===== src/rtl/full_adder_pkg.sv =====
`default_nettype none
// ============================================================================
// Module   : full_adder_pkg
// Purpose  : Shared constants and result record for the registered adder.
// Revision : 1.0 - initial release
// ============================================================================
package full_adder_pkg;

  // Operand width used when the integrator does not override WIDTH.
  localparam int DEFAULT_WIDTH = 1;

  // Widest sum the result record can carry; narrower sums are zero-extended.
  localparam int MAX_WIDTH = 32;

  // One registered adder result: carry-out, signed overflow and sum bits.
  typedef struct packed {
    logic                 c_out;
    logic                 ovf;
    logic [MAX_WIDTH-1:0] s;
  } result_t;

endpackage : full_adder_pkg
`default_nettype wire


===== src/rtl/full_adder_cell.sv =====
`default_nettype none
// ============================================================================
// Module   : full_adder_cell
// Purpose  : 1-bit combinational full adder, the ripple-chain building block.
// Revision : 1.0 - initial release
// ============================================================================
module full_adder_cell (
  input  logic a,
  input  logic b,
  input  logic c_in,
  output logic s,
  output logic c_out
);

  // Sum is the parity of the three inputs; carry is generate or propagate.
  assign s     = a ^ b ^ c_in;
  assign c_out = (a & b) | (c_in & (a ^ b));

endmodule : full_adder_cell
`default_nettype wire


===== src/rtl/full_adder_unit.sv =====
`default_nettype none
// ============================================================================
// Module   : full_adder_unit
// Purpose  : WIDTH-bit ripple-carry adder with registered sum, carry-out and
//            signed overflow, one cycle of latency, one result per cycle.
// Revision : 1.0 - initial release
// ============================================================================
module full_adder_unit
  import full_adder_pkg::*;
#(
  parameter int WIDTH = DEFAULT_WIDTH
) (
  input  logic             clk,
  input  logic             rst,
  input  logic             in_valid,
  input  logic [WIDTH-1:0] a,
  input  logic [WIDTH-1:0] b,
  input  logic             c_in,
  output logic             out_valid,
  output logic [WIDTH-1:0] s,
  output logic             c_out,
  output logic             ovf
);

  // carry[i] enters bit i; carry[WIDTH] is the carry out of the MSB.
  logic [WIDTH:0]   carry;
  logic [WIDTH-1:0] sum_comb;
  logic             ovf_comb;

  assign carry[0] = c_in;

  // One cell per bit with the carry rippling from LSB to MSB.
  generate
    for (genvar i = 0; i < WIDTH; i++) begin : g_cell
      full_adder_cell u_cell (
        .a     (a[i]),
        .b     (b[i]),
        .c_in  (carry[i]),
        .s     (sum_comb[i]),
        .c_out (carry[i+1])
      );
    end
  endgenerate

  // Signed overflow: carry into the MSB differs from carry out of it.
  // For WIDTH = 1 the carry into the MSB is c_in itself.
  assign ovf_comb = carry[WIDTH] ^ carry[WIDTH-1];

  // Output registers: load on valid input, otherwise hold; reset wins.
  always_ff @(posedge clk) begin
    if (rst) begin
      out_valid <= 1'b0;
      s         <= '0;
      c_out     <= 1'b0;
      ovf       <= 1'b0;
    end else begin
      out_valid <= in_valid;
      if (in_valid) begin
        s     <= sum_comb;
        c_out <= carry[WIDTH];
        ovf   <= ovf_comb;
      end
    end
  end

endmodule : full_adder_unit
`default_nettype wire


===== config.mk =====
export PLATFORM = asap7
export DESIGN_NAME = full_adder_unit
export DESIGN_NICKNAME = d
export VERILOG_FILES = /design/src/rtl/full_adder_pkg.sv /design/src/rtl/full_adder_cell.sv /design/src/rtl/full_adder_unit.sv
export SDC_FILE = /design/constraint.sdc
export NUM_CORES = 1
export LEC_CHECK = 0
export ABC_AREA = 1
export BUFFER_PORTS_ARGS = -buffer_cell BUFx2_ASAP7_75t_R
export CAP_MARGIN = 5
export CORE_AREA = 1.5 1.5 5.6 5.8
export CORNER = WC
export CTS_CLUSTER_SIZE = 10
export DETAILED_ROUTE_END_ITERATION = 10
export DIE_AREA = 0 0 7.1 7.3
export GPL_ROUTABILITY_DRIVEN = 0
export PLACE_DENSITY_LB_ADDON = 0.05
export SLEW_MARGIN = 20
export SYNTH_ARGS = -nofsm -noshare
export SYNTH_HDL_FRONTEND = slang
export SYNTH_SLANG_ARGS = --single-unit

===== constraint.sdc =====
# times in ps, capacitances in fF
create_clock -name clk -period 140 [get_ports clk]
set_input_delay 14 -clock clk [delete_from_list [all_inputs] [get_ports clk]]
set_output_delay 14 -clock clk [all_outputs]
set_load 10 [all_outputs]

## After elaboration in Yosys (flattened, before gate mapping)

Index checks and enable logic that the tools add are counted.

- Bits in registers: 4
- Input port bits: 6
- Output and inout port bits: 4
- Word-level logic and storage cells: 10

- Bitwise operators: 6

Operators by type and width:

| operator | count |
|---|---|
| $xor A1 B1 Y1 | 3 |
| $and A1 B1 Y1 | 2 |
| $or A1 B1 Y1 | 1 |

## Logic depth before layout (Yosys ltp)

Gate-level depths: netlist (run 1).

- Depth after elaboration: 4
- Gate-level depth with buffers: 4
- Mapped depth without buffers: 4

## By module

Synthesis (run 1) repeated with hierarchy kept, for this count alone.

- Cells, all modules: 25
- Area, all modules: 3.018 um^2

By module, submodules not included:

| module | times used | cells an instance | area an instance (um^2) | seq. area each (um^2) |
|---|---|---|---|---|
| full_adder_unit | 1 | 22 | 2.668 | 1.166 |
| full_adder_cell | 1 | 3 | 0.350 | 0.000 |

## Worst setup path before layout (run 1)

No wires, ideal clock.

- Path type: flip-flop to output port
- Start point: reg c_out
- End point: out c_out
- Arrival: 152.3 ps
- Data required time: 126.0 ps
- Setup slack: -26.3 ps
- Stages on the path, launching flop included: 2
- Buffers on the path: 0
- Cell sequence: DFFHQNx1 > INVx1

RTL lines:

| item | line | RTL |
|---|---|---|
| start: declaration | full_adder_unit.sv:21 | `output logic c_out,` |
| start signal: assignment | full_adder_unit.sv:60 | `c_out <= carry[WIDTH];` |

No word-level cell between the ends.

## Worst setup path after layout (run 1)

- Start point: reg s
- End point: out s

RTL lines:

| item | line | RTL |
|---|---|---|
| start: declaration | full_adder_unit.sv:20 | `output logic [WIDTH-1:0] s,` |
| start signal: assignment | full_adder_unit.sv:59 | `s <= sum_comb;` |

No word-level cell between the ends.

==> results by group, run 1 <==
Run status
  – Status: finished, violations left
  – Failing checks: setup timing

Timing
  – Unrepaired setup endpoints after global routing: true
  – Minimum clock period: between 200 and 250 ps
  – Max-slew headroom: 0.793
  – Hold WS: 9.67 ps
  – Fin Setup TNS: -367 ps
  – Final hold vios: 0
  – Measured slew at the worst slew-check pin: 66.2 ps
  – PnR worst setup slack: -62.9 ps
  – Final setup vio count: 7
  – Final setup skew: 0 ps
  – Final worst path period share: 1.45
  – Slew Limit Fails: 0
  – Fmax: 4.93 GHz

Job
  – Max cap viols: 0

Global routing
  – Largest net degree at the start of global routing: 6
  – Total congestion overflow: 0
  – M4 usage: 0.0292
  – Vias in the first global route: 256
  – M2 GRT Util: 0.0273
  – Total GRT Usage: 0.0164
  – Global route hottest layer: M4
  – M3 usage: 0.0246
  – First-pass GRT wire length: about 96 um

Worst setup path
  – Reg2Reg Depth: 3
  – CP Class: reg2out
  – R2R Setup Slk: -51 ps
  – Critical R2R Capture: c_out
  – Worst path arrival time: 189 ps
  – CP Data Required Time: roughly 130 ps
  – Critical path origin: s
  – Critical Path End Type: output port
  – Critical Path Fanout Max: 2
  – Crit start category: register
  – Reg-to-reg startpoint: c_out

Worst hold path
  – Worst hold endpoint: ovf
  – Hold path depth: 4
  – Min-Delay Startpoint: in_valid
  – Min-Delay Path Class: in2reg

Power and ir drop
  – Cell Pwr Density: 15400 nW/um^2
  – Post-layout power: 0.0000836 W
  – Leak: between 60 and 70 nW
  – Maximum VDD drop: 3020 uV

Die
  – Starting Density: 0.170
  – Die height: 7.30 um
  – Die area: 51.8 sq um
  – Core ar.: between 15 and 20 sq um
  – # rows: 15
  – # IOs: 10
  – Die Width: 7.10 um

Layout
  – Number of diodes: 0
  – Final design area excluding fillers: 5.42 sq um
  – Layout area overhead: 94.7%
  – Final nets: 50
  – Area of the multi-input gates: 1.27 sq um
  – FILL cells: between 80 and 90
  – Fraction of layout cells with a size suffix above 1: 0.585
  – Reg area: 1.17 sq um
  – Post-layout instance count excluding filler cells: 71

Logic synthesis
  – Largest area contributor in the netlist: DFFHQNx1
  – Yosys warns: 1
  – Post-synth top area share: 0.419
  – Cells after synthesis: 22
  – Distinct cells, synth: 8
  – Syn nets: 29
  – Register area share after synthesis: 0.419
  – Synth Register Bits: 4
  – Synth top area cells: DFFHQNx1 (42%), AOI21x1 (17%), AO21x1 (9.4%)
  – Mean area per synthesized cell: ~0.13 sq um
  – Post-Synthesis Cell Area: 2.79 sq um

Clock tree
  – CTS tree: built
  – Clk buf depth: 2
  – # H-tree levels: 1
  – Clk sink count: 4
  – Clock root buffer: BUFx2
  – Worst-path clk slew: 15 ps
  – Clock Latency Late Sink: 49 ps
  – TritonCTS buffer count: 3

Place
  – Number of port buffers: 9
  – Detailed placer's ending HPWL: between 40 and 50 um
  – Placed cell area: 4.67 sq um
  – Placed Instances: 65

Drt
  – # DRC: 0
  – Vias: 224
  – Antenna viol nets, final: 0
  – DRT iter0 DRCs: 1
  – Routed WL: 55 um
  – Vias/cell: 3.15
  – Drt first pass iters: 2
  – Average routed wire per standard cell: 0.775 um
-- through the flow --
| stage | setup WS, ps | util |
|---|---|---|
| final | -62.9 | 0.331 |
| after CTS | -65.3 | 0.325 |
| after global placement | -31.6 | 0.284 |
| after global routing | -70.6 | 0.331 |
| after detailed placement | -31.6 | 0.284 |
| after floorplan | -26.1 | - |
-- layout by cell type, fill, tap and decap left out --
master    netlist  final
BUFx2           0     13
DFFHQNx1        4      4
AO21x1          3      3
NAND3x1         1      1
FAx1            1      1
AOI21x1         4      4
INVx1           6      2
INVx4           1      1
NOR2x1          2      2
INVx2           0      4
BUFx6f          0      4
BUFx3           0      2
-- logic make-up (layout without fill, tap and decap cells) --
kind of cell,Yosys count,in the layout,synth area share
adders and majority gates,1,1,0.0733
AOI/OAI and AO/OA,7,7,0.262
buffers and inverters,7,26,0.126
DFF,4,4,0.419
and+or+nand+nor,3,3,0.120
-- layout make-up --
class	instances	area share
timing repair buffer	16	0.274
inverter	7	0.0753
clock buffer	3	0.0403
multi-input combinational	11	0.234
sequential	4	0.215
tap	30	0.161
-- layer usage --
layer | routed length [um] | part of all wire
M2 | 21 | 0.38
M3 | 21 | 0.38
M4 | 11 | 0.20
M5 | 1 | 0.018
M6 | 0 | 0
M7 | 0 | 0
-- sequential cells by signal, indices dropped and copies added (netlist names) --
register / cells
ovf: 1
out_valid: 1
s: 1
c_out: 1
-- synth_stat cells --
cell and number:
NOR2x1 2, AOI21x1 4, NAND3x1 1, DFFHQNx1 4, INVx4 1, FAx1 1, INVx1 6, AO21x1 3
-- worst max-delay path: stages (launching register included) --
cell	delay (ps)
DFFHQNx1	85
INVx2	19
BUFx6f	35
-- worst max path at each step --
| stage | end | slack [ps] | cells after the start |
|---|---|---|---|
| after CTS | s | -65 | 2 |
| after global placement | s | -32 | 2 |
| after floorplan | ovf | -26 | 2 |
| after global routing | s | -71 | 2 |
| after detailed placement | s | -32 | 2 |
| final | s | -63 | 2 |
-- power breakdown --
group	internal, W	switching [W]	total [W]
clock network	0.0000168	0.0000101	0.0000269
logic	0.0000115	0.0000150	0.0000265
registers	0.0000289	0.00000131	0.0000302
total	0.0000571	0.0000264	0.0000836
-- what timing repair did --
action | in CTS | in global routing
pin swaps | 1 | 1
gates cloned | 0 | 0
resized for setup | 13 | 1
setup buffers | 1 | 1
hold buffers | 1 | 0
endpoints found under the hold margin | 1 | 0
setup endpoints to repair | 7 | 7
No activity file was read; power rests on OpenSTA's default activity.
==> inputs of run 2 (changes only) <==
- ABC_AREA: 1 -> default
==> results by group, run 2 <==
Run status
  – Status: finished, violations left
  – Failing checks: setup timing

Timing
  – Unrepaired setup endpoints after global routing: true
  – Max-slew headroom: 0.783 (-0.00989)
  – Slew Limit Fails: 0 (unchanged)
  – PnR worst setup slack: -61.0 ps (+1.91 ps)
  – Final setup skew: 0 ps (unchanged)
  – Minimum clock period: 201 ps (-1.91 ps)
  – Measured slew at the worst slew-check pin: 69.3 ps (+3.16 ps)
  – Final setup vio count: 7 (unchanged)
  – Final hold vios: 0 (unchanged)
  – Fmax: 4.98 GHz (+0.95%)
  – Fin Setup TNS: -363 ps (+4.24 ps)
  – Final worst path period share: 1.44 (-0.0137)
  – Hold WS: 11.3 ps (+1.68 ps)

Die
  – Die area: 51.8 sq um (unchanged)
  – Die height: 7.30 um (unchanged)
  – Die Width: 7.10 um (unchanged)
  – Starting Density: 0.201 (+0.0311)
  – # IOs: 10 (unchanged)
  – # rows: 15 (unchanged)
  – Core ar.: 16.4 sq um (unchanged)

Logic synthesis
  – Mean area per synthesized cell: 0.132 sq um (+4.1%)
  – Distinct cells, synth: 9 (+1)
  – Largest area contributor in the netlist: DFFHQNx1
  – Ys async rst share: 0 (unchanged)
  – Cells after synthesis: 25 (+14%)
  – Syn nets: 32 (+10%)
  – Synth Register Bits: 4 (unchanged)
  – Post-synth top area share: 0.354 (-0.0649)
  – Yosys warns: 1 (unchanged)
  – Commonest cells post-synth: INVx1 (8), DFFHQNx1 (4), OA211x2 (4)
  – Top FF cell, synth: DFFHQNx1
  – Count leader, synth: INVx1
  – Synth top area cells: DFFHQNx1 (35%), OA211x2 (14%), BUFx6f (13%)
  – Register area share after synthesis: 0.354 (-0.0649)
  – Post-Synthesis Cell Area: 3.30 sq um (+18%)

Layout
  – FILL cells: 83 (-4.6%)
  – Fraction of layout cells with a size suffix above 1: 0.707 (+0.122)
  – Layout area overhead: 72.1%
  – Final nets: 50 (unchanged)
  – Number of diodes: 0 (unchanged)
  – Most frequent cells in the layout: BUFx2 (12), BUFx6f (6), INVx1 (4), OA211x2 (4), DFFHQNx1 (4)
  – Commonest non-fill, non-tap cell in the layout: BUFx2
  – Final design area excluding fillers: 5.67 sq um (+4.6%)

Worst setup path
  – CP max stage cell: DFFHQNx1
  – Critical Path Fanout Max: 2 (unchanged)
  – Worst path arrival time: 187 ps (-2 ps)
  – Crit start category: register
  – Crit path cell chain: INVx3, BUFx6f
  – Worst path buffer plus inverter count: 2 (unchanged)
  – CP Data Required Time: 126 ps (about the same)
  – Max incr delay on CP: 82 ps (-2 ps)
  – CP Class: reg2out
  – Top cell family by delay on the critical path: flip-flops
  – Critical Path End Type: output port

Clock tree
  – CTS tree: built
  – Clock root buffer: BUFx2
  – Clock Latency Late Sink: 49 ps (about the same)
  – TritonCTS buffer count: 3 (unchanged)
  – Worst-path clk slew: 14 ps (about the same)
  – # H-tree levels: 1 (unchanged)
  – Clk sink count: 4 (unchanged)
  – Clk buf depth: 2 (unchanged)
  – CTS Hold Bufs: 0 (-1)

Global routing
  – First-pass GRT wire length: 92 um (-4.2%)
  – Vias in the first global route: 229 (-11%)
  – Total GRT Usage: 0.0157 (-0.000708)
  – Largest net degree at the start of global routing: 5 (-1)
  – Total congestion overflow: 0 (unchanged)

Drt
  – Drt first pass iters: 2 (unchanged)
  – # DRC: 0 (unchanged)
  – DRT iter0 DRCs: 2 (+1)
  – Antenna viol nets, final: 0 (unchanged)
  – Routed WL: 55 um (unchanged)
  – Vias: 228 (+1.8%)
  – Vias/cell: 3.21 (+1.8%)
  – Average routed wire per standard cell: 0.775 um (unchanged)

Place
  – Placed cell area: 4.93 sq um (+5.6%)
  – Number of port buffers: 9 (unchanged)
  – Detailed placer's ending HPWL: 51.5 um (+6.0%)

Power and ir drop
  – Post-layout power: 0.0000858 W (+2.6%)
  – Maximum VDD drop: 3200 uV (+5.9%)
  – Cell Pwr Density: 15100 nW/um^2 (-1.8%)
  – Leak: 69.7 nW (+14%)

Worst hold path
  – Min-Delay Path Class: in2reg

Job
  – Max cap viols: 0 (unchanged)
run 2: cell count changes after synthesis, moves of 2 or more:
cell	before	now
NAND2x1	0	2
BUFx6f	0	3
NOR2x1	2	0
AOI21x1	4	0
AO21x1	3	0
OA211x2	0	4
INVx1	6	8
run 2: cells by family after synthesis:
family          synth area share
compound gates             0.177
fa+ha+maj                 0.0619
buf+inv                    0.239
flops                      0.354
simple gates               0.168
run 2: routing by layer:
layer	global-route usage	wire, um	share of wire	up-vias
M7	0	0	0	-
M6	0	0	0	0
M5	0.0212	4	0.073	0
M4	0.0105	8	0.15	4
M3	0.0252	25	0.45	12
M2	0.0231	18	0.33	109
M1	-	-	-	103
run 2: per-stage QoR:
stage	util	setup WS, ps	std cells
6_report	0.346	-61.0	71
3_3_place_gp	0.300	-68.1	65
5_1_grt	0.346	-66.4	71
3_5_place_dp	0.300	-72.3	65
4_1_cts	0.346	-61.5	71
2_1_floorplan	-	-79.5	25
run 2: path summary, 6_finish.rpt:
check             endpoint  depth (start not counted)   from  slack (ps)
hold / removal         ovf                          4    rst          11
setup / recovery     c_out                          2  c_out         -61
setup reg to reg       ovf                          4    ovf         -48
hold reg to reg        ovf                          4    ovf         136
run 2: cell type report:
cell class | count | area [sq um] | area share
Multi-Input combinational cell | 10 | 1.34 | 0.237
Tap cell | 30 | 0.875 | 0.154
Sequential cell | 4 | 1.17 | 0.206
Inverter | 8 | 0.452 | 0.0797
Clock buffer | 3 | 0.219 | 0.0386
Timing Repair Buffer | 16 | 1.62 | 0.285
run 2: power breakdown:
group / switching [W] / leakage (nW) / internal [W]
Sequential: 0.00000120 / 11.4 / 0.0000290
Combinational: 0.0000153 / 55.5 / 0.0000136
Clock: 0.00000988 / 2.83 / 0.0000167
Total: 0.0000264 / 69.7 / 0.0000593
run 2: worst register-to-register path, stage delays in order, from the launching register on:
cell      delay, ps
DFFHQNx1         83
INVx3            19
BUFx2            29
OAI21x1          21
NOR3x2           18
run 2: repair_timing:
| item | CTS | global route |
|---|---|---|
| pin swaps | 1 | 0 |
| endpoints found under the setup margin | 7 | 7 |
| setup buffers | 3 | 0 |
| resized for setup | 13 | 0 |
==> inputs of run 3 (changes only) <==
- CELL_PAD_IN_SITES_DETAIL_PLACEMENT: default -> 1
- CELL_PAD_IN_SITES_GLOBAL_PLACEMENT: default -> 2
- RECOVER_POWER: default -> 100
==> results by group, run 3 (synthesis results as in run 2) <==
Timing
  – Max-slew headroom: 0.783 (about the same)
  – Final worst path period share: 1.44 (+0.00234)
  – Final setup skew: 0 ps (unchanged)
  – Fmax: 4.97 GHz (-0.16%)
  – Final setup vio count: 7 (unchanged)
  – Minimum clock period: 201 ps (+0.327 ps)
  – Unrepaired setup endpoints after global routing: true
  – PnR worst setup slack: -61.3 ps (-0.327 ps)
  – Measured slew at the worst slew-check pin: 69.6 ps (+0.229 ps)
  – Slew Limit Fails: 0 (unchanged)
  – Final hold vios: 0 (unchanged)
  – Hold WS: 14.1 ps (+2.71 ps)
  – Fin Setup TNS: -359 ps (+3.65 ps)

Global routing
  – Vias in the first global route: 278 (+21%)
  – Total GRT Usage: 0.0185 (+0.00284)
  – First-pass GRT wire length: 110 um (+20%)
  – Largest net degree at the start of global routing: 7 (+2)
  – Total congestion overflow: 0 (unchanged)

Die
  – Die height: 7.30 um (unchanged)
  – Starting Density: 0.201 (unchanged)
  – # rows: 15 (unchanged)
  – Die area: 51.8 sq um (unchanged)
  – # IOs: 10 (unchanged)
  – Core ar.: 16.4 sq um (unchanged)
  – Die Width: 7.10 um (unchanged)

Power and ir drop
  – Maximum VDD drop: 3120 uV (-2.5%)
  – Cell Pwr Density: 15100 nW/um^2 (+0.13%)
  – Leak: 68.3 nW (-2.0%)

Layout
  – FILL cells: 117 (+41%)
  – Commonest non-fill, non-tap cell in the layout: BUFx2
  – Post-layout instance count excluding filler cells: 72 (+1.4%)
  – Final nets: 51 (+2.0%)
  – Area of the multi-input gates: 1.34 sq um (unchanged)
  – Most frequent cells in the layout: BUFx2 (13), INVx1 (4), OA211x2 (4), DFFHQNx1 (4), BUFx6f (4)
  – Final design area excluding fillers: 5.63 sq um (-0.77%)
  – Fraction of layout cells with a size suffix above 1: 0.714 (+0.00697)
  – Number of diodes: 0 (unchanged)
  – Layout area overhead: 70.8%
  – Reg area: 1.17 sq um (unchanged)

Clock tree
  – # H-tree levels: 1 (unchanged)
  – Clk sink count: 4 (unchanged)
  – TritonCTS buffer count: 3 (unchanged)
  – CTS tree: built
  – Clock Latency Late Sink: 49 ps (about the same)
  – Clk buf depth: 2 (unchanged)
  – CTS Hold Bufs: 0 (unchanged)
  – Worst-path clk slew: 14 ps (about the same)
  – Clock root buffer: BUFx2

Drt
  – Routed WL: 61 um (+11%)
  – DRT iter0 DRCs: 0 (-2)
  – Vias/cell: 3.28 (+2.1%)
  – Vias: 236 (+3.5%)
  – # DRC: 0 (unchanged)
  – Antenna viol nets, final: 0 (unchanged)
  – Average routed wire per standard cell: 0.847 um (+9.4%)
  – Drt first pass iters: 1 (-1)

Place
  – Post-Place Worst Slack: -69.7 ps (+2.60 ps)
  – Number of port buffers: 9 (unchanged)
  – Placed cell area: 4.86 sq um (-1.5%)
  – Placed Instances: 66 (+1.5%)
  – Detailed placer's ending HPWL: 58.1 um (+13%)

Worst hold path
  – Hold path depth: 4 (unchanged)
  – Min-Delay Path Class: in2reg

Worst setup path
  – Critical Path End Type: output port
  – CP Data Required Time: 126 ps (about the same)
  – CP Class: reg2out
  – Crit start category: register
  – Worst path arrival time: 187 ps (about the same)
  – Reg2Reg Depth: 4 (unchanged)
  – Critical Path Fanout Max: 2 (unchanged)

Run status
  – Failing checks: setup timing
  – Status: finished, violations left

Job
  – Max cap viols: 0 (unchanged)
-- run 3: repair_timing --
item                       4_1_cts  5_1_grt
setup endpoints to repair        7        7
pin swaps                        1        1
gates resized for setup         13        2
setup buffers                    3        0
cloned                           0        0
-- run 3: final timing paths --
check	startpoint	end	slack, ps
setup / recovery	c_out	c_out	-61
hold / removal	rst	ovf	14
setup reg to reg	ovf	ovf	-47
hold reg to reg	ovf	ovf	134
-- run 3: power by group --
part	internal (W)	switching [W]	leakage, nW
combinational	0.0000133	0.0000154	54.1
clock	0.0000167	0.00000960	2.83
sequential	0.0000290	0.00000121	11.4
-- run 3: cell type report --
| cell class | instances | share of cell area |
|---|---|---|
| multi-input combinational | 10 | 0.238 |
| inverter | 8 | 0.0803 |
| clock buffer | 3 | 0.0389 |
| tap | 30 | 0.155 |
| timing repair buffer | 17 | 0.280 |
| sequential | 4 | 0.207 |
-- run 3: metal layers --
metal / up-vias / GRT usage / wire, um
M1: 105 / - / -
M2: 109 / 0.0316 / 20
M3: 15 / 0.0296 / 26
M4: 7 / 0.00973 / 7
M5: 0 / 0.0229 / 7
M6: 0 / 0 / 0
M7: - / 0 / 0
-- run 3: per-stage QoR --
step | power (W) | utilization
finish | 0.0000852 | 0.343
global route | 0.0000882 | 0.343
CTS | 0.0000857 | 0.341
detailed placement | 0.0000545 | 0.296
global placement | 0.0000543 | 0.296
floorplan | 0.0000504 | -
-- run 3: worst max-delay path, cell delays in order (launching register included) --
cell      delay, ps
DFFHQNx1         83
INVx3            19
BUFx6f           35
